### src/rtl/pwm3_schematic_if.sv
// Board-level switch inputs and PWM output of the 3-bit modulator.
// master = stimulus side (switches), slave = the modulator.
interface pwm3_schematic_if;
  logic INPUT_1;
  logic INPUT_2;
  logic INPUT_3;
  logic INPUT_4;
  logic OUTPUT_1;

  modport master (
    output INPUT_1,
    output INPUT_2,
    output INPUT_3,
    output INPUT_4,
    input  OUTPUT_1
  );

  modport slave (
    input  INPUT_1,
    input  INPUT_2,
    input  INPUT_3,
    input  INPUT_4,
    output OUTPUT_1
  );
endinterface

### src/rtl/pwm3_schematic.sv
// 3-bit PWM: free-running period counter compared against a duty word
// that is latched at the start of each period; output is registered.
module pwm3_schematic #(
  parameter int WIDTH = 3
) (
  input logic               Clock,
  input logic               CLR,
  pwm3_schematic_if.slave   bus
);

  logic [WIDTH-1:0] cnt;
  logic [WIDTH-1:0] duty_q;
  logic [WIDTH-1:0] din;
  logic [WIDTH-1:0] d_eff;
  logic             out_q;

  // Duty word assembled from the switch inputs, LSB on INPUT_1.
  always_comb begin
    din   = WIDTH'({bus.INPUT_3, bus.INPUT_2, bus.INPUT_1});
    d_eff = (cnt == '0) ? din : duty_q;
  end

  // Counter, duty latch and registered compare; disable holds the period.
  always_ff @(posedge Clock or posedge CLR) begin
    if (CLR) begin
      cnt    <= '0;
      duty_q <= '0;
      out_q  <= 1'b0;
    end else if (bus.INPUT_4) begin
      out_q <= (d_eff > cnt);
      if (cnt == '0)
        duty_q <= din;
      cnt <= cnt + 1'b1;
    end else begin
      out_q <= 1'b0;
    end
  end

  assign bus.OUTPUT_1 = out_q;

endmodule

### src/flat_wrapper.sv
// flat-port wrapper written by rule: the top's interface ports become plain ports
module pwm3_schematic_flat 
#(
  parameter int WIDTH = 3
)
  (Clock, CLR, bus_INPUT_1, bus_INPUT_2, bus_INPUT_3, bus_INPUT_4, bus_OUTPUT_1);
  pwm3_schematic_if bus_i ();
  input logic Clock;
  input logic CLR;
  input wire logic [$bits(bus_i.INPUT_1)-1:0] bus_INPUT_1;
  input wire logic [$bits(bus_i.INPUT_2)-1:0] bus_INPUT_2;
  input wire logic [$bits(bus_i.INPUT_3)-1:0] bus_INPUT_3;
  input wire logic [$bits(bus_i.INPUT_4)-1:0] bus_INPUT_4;
  output wire logic [$bits(bus_i.OUTPUT_1)-1:0] bus_OUTPUT_1;
  assign bus_i.INPUT_1 = bus_INPUT_1;
  assign bus_i.INPUT_2 = bus_INPUT_2;
  assign bus_i.INPUT_3 = bus_INPUT_3;
  assign bus_i.INPUT_4 = bus_INPUT_4;
  assign bus_OUTPUT_1 = bus_i.OUTPUT_1;
  pwm3_schematic #(.WIDTH(WIDTH)) u_core (.Clock(Clock), .CLR(CLR), .bus(bus_i));
endmodule
### config.mk
export PLATFORM = ihp-sg13g2
export DESIGN_NAME = pwm3_schematic_flat
export DESIGN_NICKNAME = d
export VERILOG_FILES = /design/src/rtl/pwm3_schematic_if.sv /design/src/rtl/pwm3_schematic.sv /design/src/flat_wrapper.sv
export SDC_FILE = /design/constraint.sdc
export NUM_CORES = 1
export LEC_CHECK = 0
export BUFFER_PORTS_ARGS = -buffer_cell sg13g2_buf_2
export CAP_MARGIN = 20
export CORE_AREA = 25 25 88 91
export DETAILED_ROUTE_END_ITERATION = 6
export DIE_AREA = 0 0 113 116
export PLACE_DENSITY_LB_ADDON = 0.08
export REMOVE_ABC_BUFFERS = 1
export SETUP_SLACK_MARGIN = 0.05
export SLEW_MARGIN = 0
export SYNTH_ARGS = -nofsm -noshare
export SYNTH_HDL_FRONTEND = slang
export SYNTH_SLANG_ARGS = --single-unit
export TNS_END_PERCENT = 30
### constraint.sdc
create_clock -name Clock -period 1.6 [get_ports Clock]
set_input_delay 0.08 -clock Clock [delete_from_list [all_inputs] [get_ports Clock]]
set_output_delay 0.08 -clock Clock [all_outputs]
set_load 0.01 [all_outputs]
After elaboration in Yosys (flattened, before gate mapping)
Index checks and enable logic that the tools add are counted.
Storage, ports and cells
  register bits: 7
  input port bits: 6
  output and inout bits: 1
  word-level logic and storage cells: 8
Operators by class
  $add $sub $neg: 1
  order comparisons: 1
  muxes and demuxes: 2
  reduce and logical (&&, ||, !) cells: 1
Operators with widths (number)
  $add A3 B1 Y3 const B: 1
  $gt A3 B3 Y1: 1
  $logic_not A3 Y1: 1
  $mux W3: 1
  $mux W1: 1

Longest topological paths before layout
Gate-level depths: netlist of the first run.
  depth after elaboration: 4
  depth in mapped cells: 4
  depth with buffers taken out: 4

Worst setup path after synthesis of the first run
Ideal clock, no wire load.
  path kind: flip-flop to flip-flop
  from: register u_core.cnt[0]
  to: register u_core.out_q (netlist: u_core.bus.OUTPUT_1)
  library setup time: 125 ps
  arrival: 648 ps
  data required time: 1475 ps
  setup slack: 827 ps
  stages on the path, launching flop included: 5
  path buffers: 0
  period minus slack after synthesis: 773 ps
  cell sequence: dfrbpq_1 -> nor2_2 -> mux2_1 -> a221oi_1 -> a21oi_1
On the way
  longest elaborated chain between the ends: 4
Ends and longest elaborated chain
  from (decl): RTL line pwm3_schematic.sv:11  | logic [WIDTH-1:0] cnt;
  from (signal assigned): RTL line pwm3_schematic.sv:33  | cnt <= cnt + 1'b1;
  $logic_not A3 Y1: RTL line pwm3_schematic.sv:20  | d_eff = (cnt == '0) ? din : duty_q;
  $mux W3
  $gt A3 B3 Y1 *: RTL line pwm3_schematic.sv:30  | out_q <= (d_eff > cnt);
  $mux W1 *: RTL line pwm3_schematic.sv:29  | end else if (bus.INPUT_4) begin
  to (signal assigned): RTL line pwm3_schematic.sv:30
  to (decl): RTL line pwm3_schematic.sv:15  | logic out_q;
Mark *: on every way between the ends. The rest lies on a longest branch, timed or not.
A chain may end at the register's enable or synchronous reset.

Worst setup path after layout of the first run
Same ends and word-level chain as after synthesis.

==> results of run 1 <==
per-stage QoR:
stage | std cells | hold slack [ns] | util
final | 43 | 0.106 | 0.183
after CTS | 43 | 0.104 | 0.183
after global routing | 43 | 0.118 | 0.183
after floorplan | 33 | 0.153 | -
after global placement | 39 | 0.274 | 0.175
after detailed placement | 39 | 0.262 | 0.175
cells in the mapped netlist, drive strengths merged:
cell,n,area (sq um)
nor3,1,16.3
or2,1,9.07
a21oi,1,9.07
a22oi,1,10.8
mux2,5,90.7
inv,3,16.3
dfrbpq,7,343
and2,1,9.07
xnor2,2,29.0
a221oi,1,14.5
nand2,2,18.1
nand2b,1,9.07
nor2,2,18.1
nand3,1,9.07
nor4,1,10.9
xor2,1,14.5
nor2b,2,18.1
metal layers:
metal | GRT usage | routed length, um
Metal4 | 0 | 0
Metal3 | 0.0249 | 585
Metal5 | 0 | 0
Metal2 | 0.0264 | 509
state kept, by name, indices dropped and copies added, names as in the netlist:
signal               count
u_core.duty_q            3
u_core.cnt               3
u_core.bus.OUTPUT_1      1
cell families after synthesis:
group,after synthesis
flip-flops,7
XOR/XNOR,3
buffers and inverters,3
AO/OA/AOI/OAI,3
AND/OR/NAND/NOR,12
multiplexers,5
power by group:
group          internal [mW]  switching [mW]
clock                 0.0389          0.0401
combinational          0.115          0.0575
sequential             0.354          0.0711
total                  0.508           0.169
area by class of cell:
class / instances / area (sq um) / area share
inverter: 3 / 16.3 / 0.0223
timing repair buffer: 6 / 54.4 / 0.0743
clock inverter: 1 / 5.44 / 0.00743
multi-input combinational: 23 / 287 / 0.391
clock buffer: 3 / 27.2 / 0.0371
sequential: 7 / 343 / 0.468
worst max path at each step:
stage	to	slack [ns]	depth (start not counted)	from
after global placement	u_core.bus.OUTPUT_1	0.73	4	u_core.cnt[0]
after CTS	u_core.bus.OUTPUT_1	0.72	4	u_core.cnt[0]
after detailed placement	u_core.bus.OUTPUT_1	0.73	4	u_core.cnt[0]
after global routing	u_core.bus.OUTPUT_1	0.69	4	u_core.cnt[0]
after floorplan	u_core.bus.OUTPUT_1	0.83	4	u_core.cnt[0]
final	u_core.bus.OUTPUT_1	0.73	4	u_core.cnt[0]
==> impl_metrics.csv, run 1 <==
group,metric,value,unit
outcome,status,"complete, no violations",
timing,hold_viol,0,
grt,grt_max_degree,8,
finish,mostFrequentLayoutCells,"9 x buf_2, 7 x dfrbpq_1, 5 x mux2_1",
die,initial_core_util,0.161,
pwr,power.leakage,205,nW
worst_setup_path,cp_num_buf_inv,0,
timing,timing.fmax,1150,MHz
synth,synth_compound_area_frac,0.0533,
die,nWellTaps,0,
synth,synth_comb_area_leader,"simple AND/OR/NAND/NOR gates",
clocking,cts_htree_levels,1,
synth,synth_xor_area_frac,0.0674,
synth,syn_inst,33,
finish,final_nets,50,
detailed_routing,wl,1090,um
run,cap_violations,0,
grt,grt_pass1_vias,297,
grt,gr-total-overflow,0,
detailed_routing,ant_nets,0,
synth,ys_seq_elements,7,
synth,ys.warnings.count,1,
worst_setup_path,reg2reg_depth,4,
timing,grt_setup_unrepaired,"false",
place,gp_congestion,0.470,
die,die-area,0.0131,sq mm
timing,setup_viol,0,
hold_path,whs_path_depth,2,
timing,finalCriticalPeriod,0.867,ns
die,dieWidth,113,um
synth,avgSynthCellArea,19.6,sq um
worst_setup_path,cp_cell_sequence,"nor2_2, mux2_1, a221oi_1, a21oi_1",
clocking,root_buffer,"buf_2",
die,row_count,17,
detailed_routing,wl_per_cell,25.4,um
timing,fin_crit_sh,0.542,
hold_path,hold_start,"bus_INPUT_4",
clocking,clkTransAtPathRegs,0.05,ns
grt,grt_pass1_wl,1700,um
synth,seq_area_frac_synth,0.531,
die,core,0.00401,sq mm
worst_setup_path,critPathKind,"reg -> reg",
finish,fill_cells,299,
worst_setup_path,cp_top_family,"flip-flops",
synth,synthMuxAreaShare,0.140,
worst_setup_path,required,1.63,ns
worst_setup_path,arrival,0.89,ns
worst_setup_path,critPathMaxFanout,7,
place,post-place-ws,0.732,ns
worst_setup_path,start_kind,"flop",
place,port-buffer-count,6,
synth,syn_area,646,sq um
detailed_routing,route.detailed.drc,0,
worst_setup_path,cp_slowest_stage_delay,0.26,ns
detailed_routing,routed_via_density,5.86,
timing,slew_viol_final,0,
timing,tightest_slew,0.216,ns
clocking,clock-sinks,7,
grt,grt_antenna_before_repair,0,
place,place_area,700,sq um
finish,layout_commonest_cell,"buf_2",
clocking,cts_hold_buf,0,
clocking,insertion_delay,0.15,ns
timing,max_slew_margin,0.914,
worst_setup_path,r2r-end,"u_core.bus.OUTPUT_1",
clocking,ctsResizeCount,0,
worst_setup_path,worstSetupEndpointType,"flop",
detailed_routing,drtIter0Drc,16,
die,io-pin-count,7,
worst_setup_path,crit_slowest_cell,"dfrbpq_1",
finish,syn2layout_area_growth,13.5,%
pwr,peakVddDrop,0.00200,V
timing,setup_ws,0.733,ns
worst_setup_path,r2r_start,"u_core.cnt[0]",
detailed_routing,drtPass1Iterations,2,
clocking,numCtsBuffers,3,
clocking,cts_setup_buffers,0,
place,dp_hpwl,858,um
worst_setup_path,reg2reg_setup_slack,0.73,ns
finish,diodes,0,
synth,ys_types,19,
clocking,cts_buffer_depth,2,
hold_path,hold_path_end,"u_core.cnt[0]",
finish,design_area,733,sq um
grt,grtUsageTotal,0.0128,
finish,drive_above_1_share,0.279,
detailed_routing,vias,252,
timing,finalSetupTns,0,ns
pwr,p_total,0.677,mW
pwr,power_density,924,mW/mm^2
synth,yosys.area_share.simple,0.183,
timing,drv_fanout,0,
die,die_y,116,um
hold_path,hold_class,"in -> reg",
timing,skew,0.00245,ns
clocking,cts_tree,"done",
No activity file was read; power rests on OpenSTA's default activity.
==> inputs of run 2 (changes only) <==
ABC_AREA = 1   (was default)
clock period = 0.8 ns   (was 1.6 ns; I/O delays follow)
==> impl_metrics.csv, run 2 <==
group,metric,value,unit
outcome,status,"complete, no violations",
place,place_area,771,sq um
worst_setup_path,start_kind,"flop",
synth,syn_inst,45,
worst_setup_path,crit_slowest_cell,"dfrbpq_2",
synth,ys_top_cells_by_count,"8 x inv_1, 8 x nand3_1, 7 x dfrbpq_1, 5 x nand2_1, 4 x o21ai_1",
worst_setup_path,reg2reg_depth,6,
clocking,clock-sinks,7,
finish,drive_above_1_share,0.226,
synth,synth_area_leader_cell,"dfrbpq_1",
clocking,insertion_delay,0.15,ns
synth,ys_seq_elements,7,
die,io-pin-count,7,
timing,max_slew_margin,0.916,
pwr,internal-power,0.978,mW
grt,grt_pass1_wl,2130,um
timing,fin_crit_sh,0.949,
worst_setup_path,required,0.83,ns
die,nWellTaps,0,
pwr,peakVddDrop,0.00273,V
worst_setup_path,path_depth,6,
detailed_routing,wl_per_cell,20.7,um
hold_path,whs_path_depth,2,
synth,seq_area_frac_synth,0.514,
pwr,power_switching,0.385,mW
detailed_routing,routed_via_density,5.19,
clocking,cts_tree,"done",
synth,avgSynthCellArea,14.8,sq um
detailed_routing,wl_metal3,535,um
grt,gr-total-overflow,0,
run,cap_violations,0,
finish,fill_cells,301,
worst_setup_path,worstSetupEndpointType,"flop",
timing,slew_viol_final,0,
timing,drv_fanout,0,
detailed_routing,wl_metal4,0,um
finish,multiInputGateArea,265,sq um
die,dieWidth,113,um
synth,ys_types,15,
finish,final_core_util,0.201,
clocking,clkTransAtPathRegs,0.05,ns
detailed_routing,drtIter0Drc,16,
timing,finalCriticalPeriod,0.759,ns
die,initial_core_util,0.167,
worst_setup_path,cp_cell_sequence,"nor2_2, nand2_2, nand2_1, nand3_1, nor2b_1, nor2b_1",
worst_setup_path,critPathKind,"reg -> reg",
synth,ys_top_cells_by_area,"dfrbpq_1 51%, nand3_1 11%, inv_1 6.5%",
die,die_y,116,um
grt,grt_antenna_before_repair,0,
timing,setup_viol,0,
timing,timing.fmax,1320,MHz
grt,grt_max_degree,8,
clocking,cts_htree_levels,1,
pwr,power.leakage,200,nW
finish,regArea,347,sq um
grt,grtUsageTotal,0.0163,
finish,fin_cells,62,
synth,synth_top_area_share,0.514,
pwr,p_seq_frac,0.544,
place,port-buffer-count,6,
hold_path,hold_class,"in -> reg",
detailed_routing,route.detailed.drc,0,
worst_setup_path,crit_top_cell,"nor2b_1",
finish,syn2layout_area_growth,20.9,%
synth,syn_area,668,sq um
die,row_count,17,
clocking,numCtsBuffers,3,
worst_setup_path,arrival,0.79,ns
clocking,cts_hold_buf,0,
synth,synth-main-ff-cell,"dfrbpq_1",
place,dp_hpwl,1040,um
worst_setup_path,cp_num_buf_inv,0,
clocking,root_buffer,"buf_2",
pwr,switching_share,0.283,
place,gp_congestion,0.461,
pwr,p_clk_frac,0.119,
worst_setup_path,cp_top_family,"simple AND/OR/NAND/NOR gates",
finish,mostFrequentLayoutCells,"9 x inv_1, 9 x buf_2, 8 x nand3_1, 8 x buf_1",
detailed_routing,ant_nets,0,
die,core,0.00401,sq mm
detailed_routing,wl,1280,um
worst_setup_path,critPathMaxFanout,5,
clocking,cts_setup_buffers,0,
pwr,comb_power_share,0.338,
clocking,cts_buffer_depth,2,
detailed_routing,drtPass1Iterations,2,
worst_setup_path,cp_slowest_stage_delay,0.19,ns
timing,hold_viol,0,
detailed_routing,wl_metal2,749,um
detailed_routing,vias,322,
synth,ys.warnings.count,1,
pwr,power_density,1690,mW/mm^2
place,dp.cells,58,
grt,grt_pass1_vias,365,
finish,design_area,807,sq um
finish,diodes,0,
timing,grt_setup_unrepaired,"true",
timing,skew,0.00285,ns
timing,tightest_slew,0.210,ns
die,die-area,0.0131,sq mm
finish,final_nets,69,
pwr,p_total,1.36,mW
## run 2: cell count changes in the layout (fill, tap and decap cells not counted), sizes merged, moves of 4 or more
cell and change:
nand2 +4, o21ai +4, inv +6, mux2 -5, nand3 +7, buf +8
## run 2: final timing paths
| path | slack [ns] | to | from |
|---|---|---|---|
| min in group asynchronous | 0.26 | u_core.cnt[0] | CLR |
| hold reg to reg | 0.31 | u_core.duty_q[0] | u_core.duty_q[0] |
| max in group asynchronous | 0.52 | u_core.cnt[2] | CLR |
| setup / recovery | 0.04 | u_core.bus.OUTPUT_1 | u_core.cnt[1] |
| hold / removal | 0.10 | u_core.cnt[1] | bus_INPUT_4 |
| setup reg to reg | 0.04 | u_core.bus.OUTPUT_1 | u_core.cnt[1] |
## run 2: logic make-up (layout without fill, tap and decap cells)
logic type	count (synthesis)	in the layout	synth area share
AOI/OAI and AO/OA	6	6	0.0815
xor gates and xnor gates	2	2	0.0435
buffers and inverters	10	27	0.0897
DFF	7	7	0.514
and+or+nand+nor	20	20	0.272
## run 2: per-layer routing
metal | GRT usage | up-vias | share of wire
Metal1 | - | 181 | -
Metal2 | 0.0440 | 141 | 0.58
Metal3 | 0.0232 | 0 | 0.42
Metal4 | 0 | 0 | 0
Metal5 | 0 | - | 0
## run 2: power groups by stage
stage	logic, mW	clock network (mW)	registers, mW
finish	0.460	0.162	0.741
global placement	0.484	0	0.744
global route	0.527	0.194	0.750
detailed placement	0.465	0	0.740
floorplan	0.299	0	0.746
CTS	0.468	0.169	0.734
## run 2: what timing repair did
item	in CTS	in global routing
pin swaps	0	1
resized for setup	0	2
setup endpoints to repair	1	5
## run 2: cell type report
class                      instances  share of cell area
timing repair buffer              14               0.139
sequential                         7               0.429
clock inverter                     1             0.00674
clock buffer                       3              0.0337
multi-input combinational         28               0.328
inverter                           9              0.0629
## run 2: metrics by stage
stage	setup slack, ns	hold WS (ns)	setup TNS, ns
3_5_place_dp	0.0442	0.260	0
2_1_floorplan	0.0940	0.113	0
4_1_cts	0.0281	0.0997	0
5_1_grt	-0.0375	0.115	-0.0375
6_report	0.0410	0.101	0
3_3_place_gp	0.0102	0.269	0
==> inputs of run 3 (changes only) <==
MAX_ROUTING_LAYER = Metal4   (was default)
==> impl_metrics.csv, run 3 (same netlist as run 2, synthesis figures left out) <==
group,metric,value,unit
place,port-buffer-count,6,
worst_setup_path,cp_num_buf_inv,0,
die,dieWidth,113,um
worst_setup_path,cp_top_family,"simple AND/OR/NAND/NOR gates",
timing,setup_viol,0,
clocking,cts_htree_levels,1,
clocking,clkTransAtPathRegs,0.05,ns
worst_setup_path,crit_slowest_cell,"dfrbpq_2",
die,row_count,17,
finish,diodes,0,
timing,max_slew_margin,0.916,
timing,fin_crit_sh,0.951,
die,nWellTaps,0,
timing,timing.fmax,1310,MHz
worst_setup_path,worstSetupEndpointType,"flop",
die,core,0.00401,sq mm
finish,regArea,347,sq um
detailed_routing,drtPass1Iterations,2,
detailed_routing,drtIter0Drc,20,
die,initial_core_util,0.167,
timing,finalCriticalPeriod,0.761,ns
finish,multiInputGateArea,265,sq um
clocking,clock-sinks,7,
die,io-pin-count,7,
place,gp_congestion,0.563,
outcome,status,"complete, no violations",
clocking,cts_tree,"done",
worst_setup_path,arrival,0.79,ns
finish,fin_cells,63,
pwr,power_density,1690,mW/mm^2
timing,hold_slack,0.101,ns
worst_setup_path,crit_top_cell,"nor2b_1",
detailed_routing,routed_via_density,5.22,
timing,finalSetupTns,0,ns
die,die-area,0.0131,sq mm
detailed_routing,vias,329,
place,dp.cells,58,
pwr,p_total,1.38,mW
grt,grt_max_degree,8,
pwr,power.leakage,199,nW
detailed_routing,route.detailed.drc,0,
timing,skew,0.00247,ns
detailed_routing,ant_nets,0,
detailed_routing,wl_metal2,741,um
grt,grt_antenna_before_repair,0,
detailed_routing,wl,1290,um
worst_setup_path,required,0.83,ns
finish,drive_above_1_share,0.222,
worst_setup_path,start_kind,"flop",
worst_setup_path,critPathMaxFanout,5,
place,dp_hpwl,1040,um
detailed_routing,wl_per_cell,20.4,um
finish,fill_cells,302,
grt,grtUsageTotal,0.0226,
timing,drv_fanout,0,
place,place_area,771,sq um
finish,syn2layout_area_growth,22.0,%
clocking,cts_buffer_depth,2,
timing,grt_setup_unrepaired,"true",
finish,final_nets,70,
worst_setup_path,cp_cell_sequence,"nor2_2, nand2_2, nand2_1, nand3_1, nor2b_1, nor2b_1",
timing,tightest_slew,0.210,ns
grt,gr-total-overflow,0,
detailed_routing,wl_metal4,0,um
worst_setup_path,critPathKind,"reg -> reg",
timing,hold_viol,0,
pwr,peakVddDrop,0.00273,V
clocking,root_buffer,"buf_2",
run,cap_violations,0,
timing,slew_viol_final,0,
clocking,insertion_delay,0.15,ns
grt,grt_pass1_wl,2140,um
worst_setup_path,cp_slowest_stage_delay,0.19,ns
detailed_routing,wl_metal3,546,um
clocking,numCtsBuffers,3,
hold_path,hold_class,"in -> reg",
die,die_y,116,um
clocking,cts_hold_buf,0,
grt,grt_pass1_vias,365,
finish,mostFrequentLayoutCells,"9 x inv_1, 9 x buf_2, 9 x buf_1",
finish,design_area,815,sq um
## run 3: area by class of cell
type / count / area share
Clock buffer: 3 / 0.0334
Clock inverter: 1 / 0.00668
Inverter: 9 / 0.0624
Multi-Input combinational cell: 28 / 0.325
Sequential cell: 7 / 0.425
Timing Repair Buffer: 15 / 0.147
## run 3: final timing paths
| check | start | to | slack (ns) | cells past startpoint |
|---|---|---|---|---|
| setup / recovery | u_core.cnt[1] | u_core.bus.OUTPUT_1 | 0.04 | 6 |
| hold / removal | bus_INPUT_4 | u_core.cnt[1] | 0.10 | 2 |
| setup reg to reg | u_core.cnt[1] | u_core.bus.OUTPUT_1 | 0.04 | 6 |
| hold reg to reg | u_core.duty_q[0] | u_core.duty_q[0] | 0.31 | 2 |
| max in group asynchronous | CLR | u_core.bus.OUTPUT_1 | 0.52 | 2 |
| min in group asynchronous | CLR | u_core.cnt[0] | 0.26 | 2 |
## run 3: report_power, final
group	switching, mW	internal [mW]	total, mW
combinational	0.264	0.209	0.473
clock	0.0832	0.0778	0.161
sequential	0.0432	0.699	0.742
## run 3: per-stage QoR
stage | setup slack (ns) | utilization
2_1_floorplan | 0.0940 | -
3_3_place_gp | 0.0102 | 0.192
3_5_place_dp | 0.0442 | 0.192
4_1_cts | 0.0281 | 0.200
5_1_grt | -0.0366 | 0.203
6_report | 0.0392 | 0.203
## run 3: repair_timing
item	in CTS	in global routing
pin swaps	0	1
gates resized for setup	0	2
setup buffers	0	1
setup endpoints to repair	1	5
## run 3: routing by layer
| layer | GRT usage | share of wire |
|---|---|---|
| Metal4 | 0 | 0 |
| Metal3 | 0.0230 | 0.42 |
| Metal5 | - | 0 |
| Metal2 | 0.0447 | 0.58 |
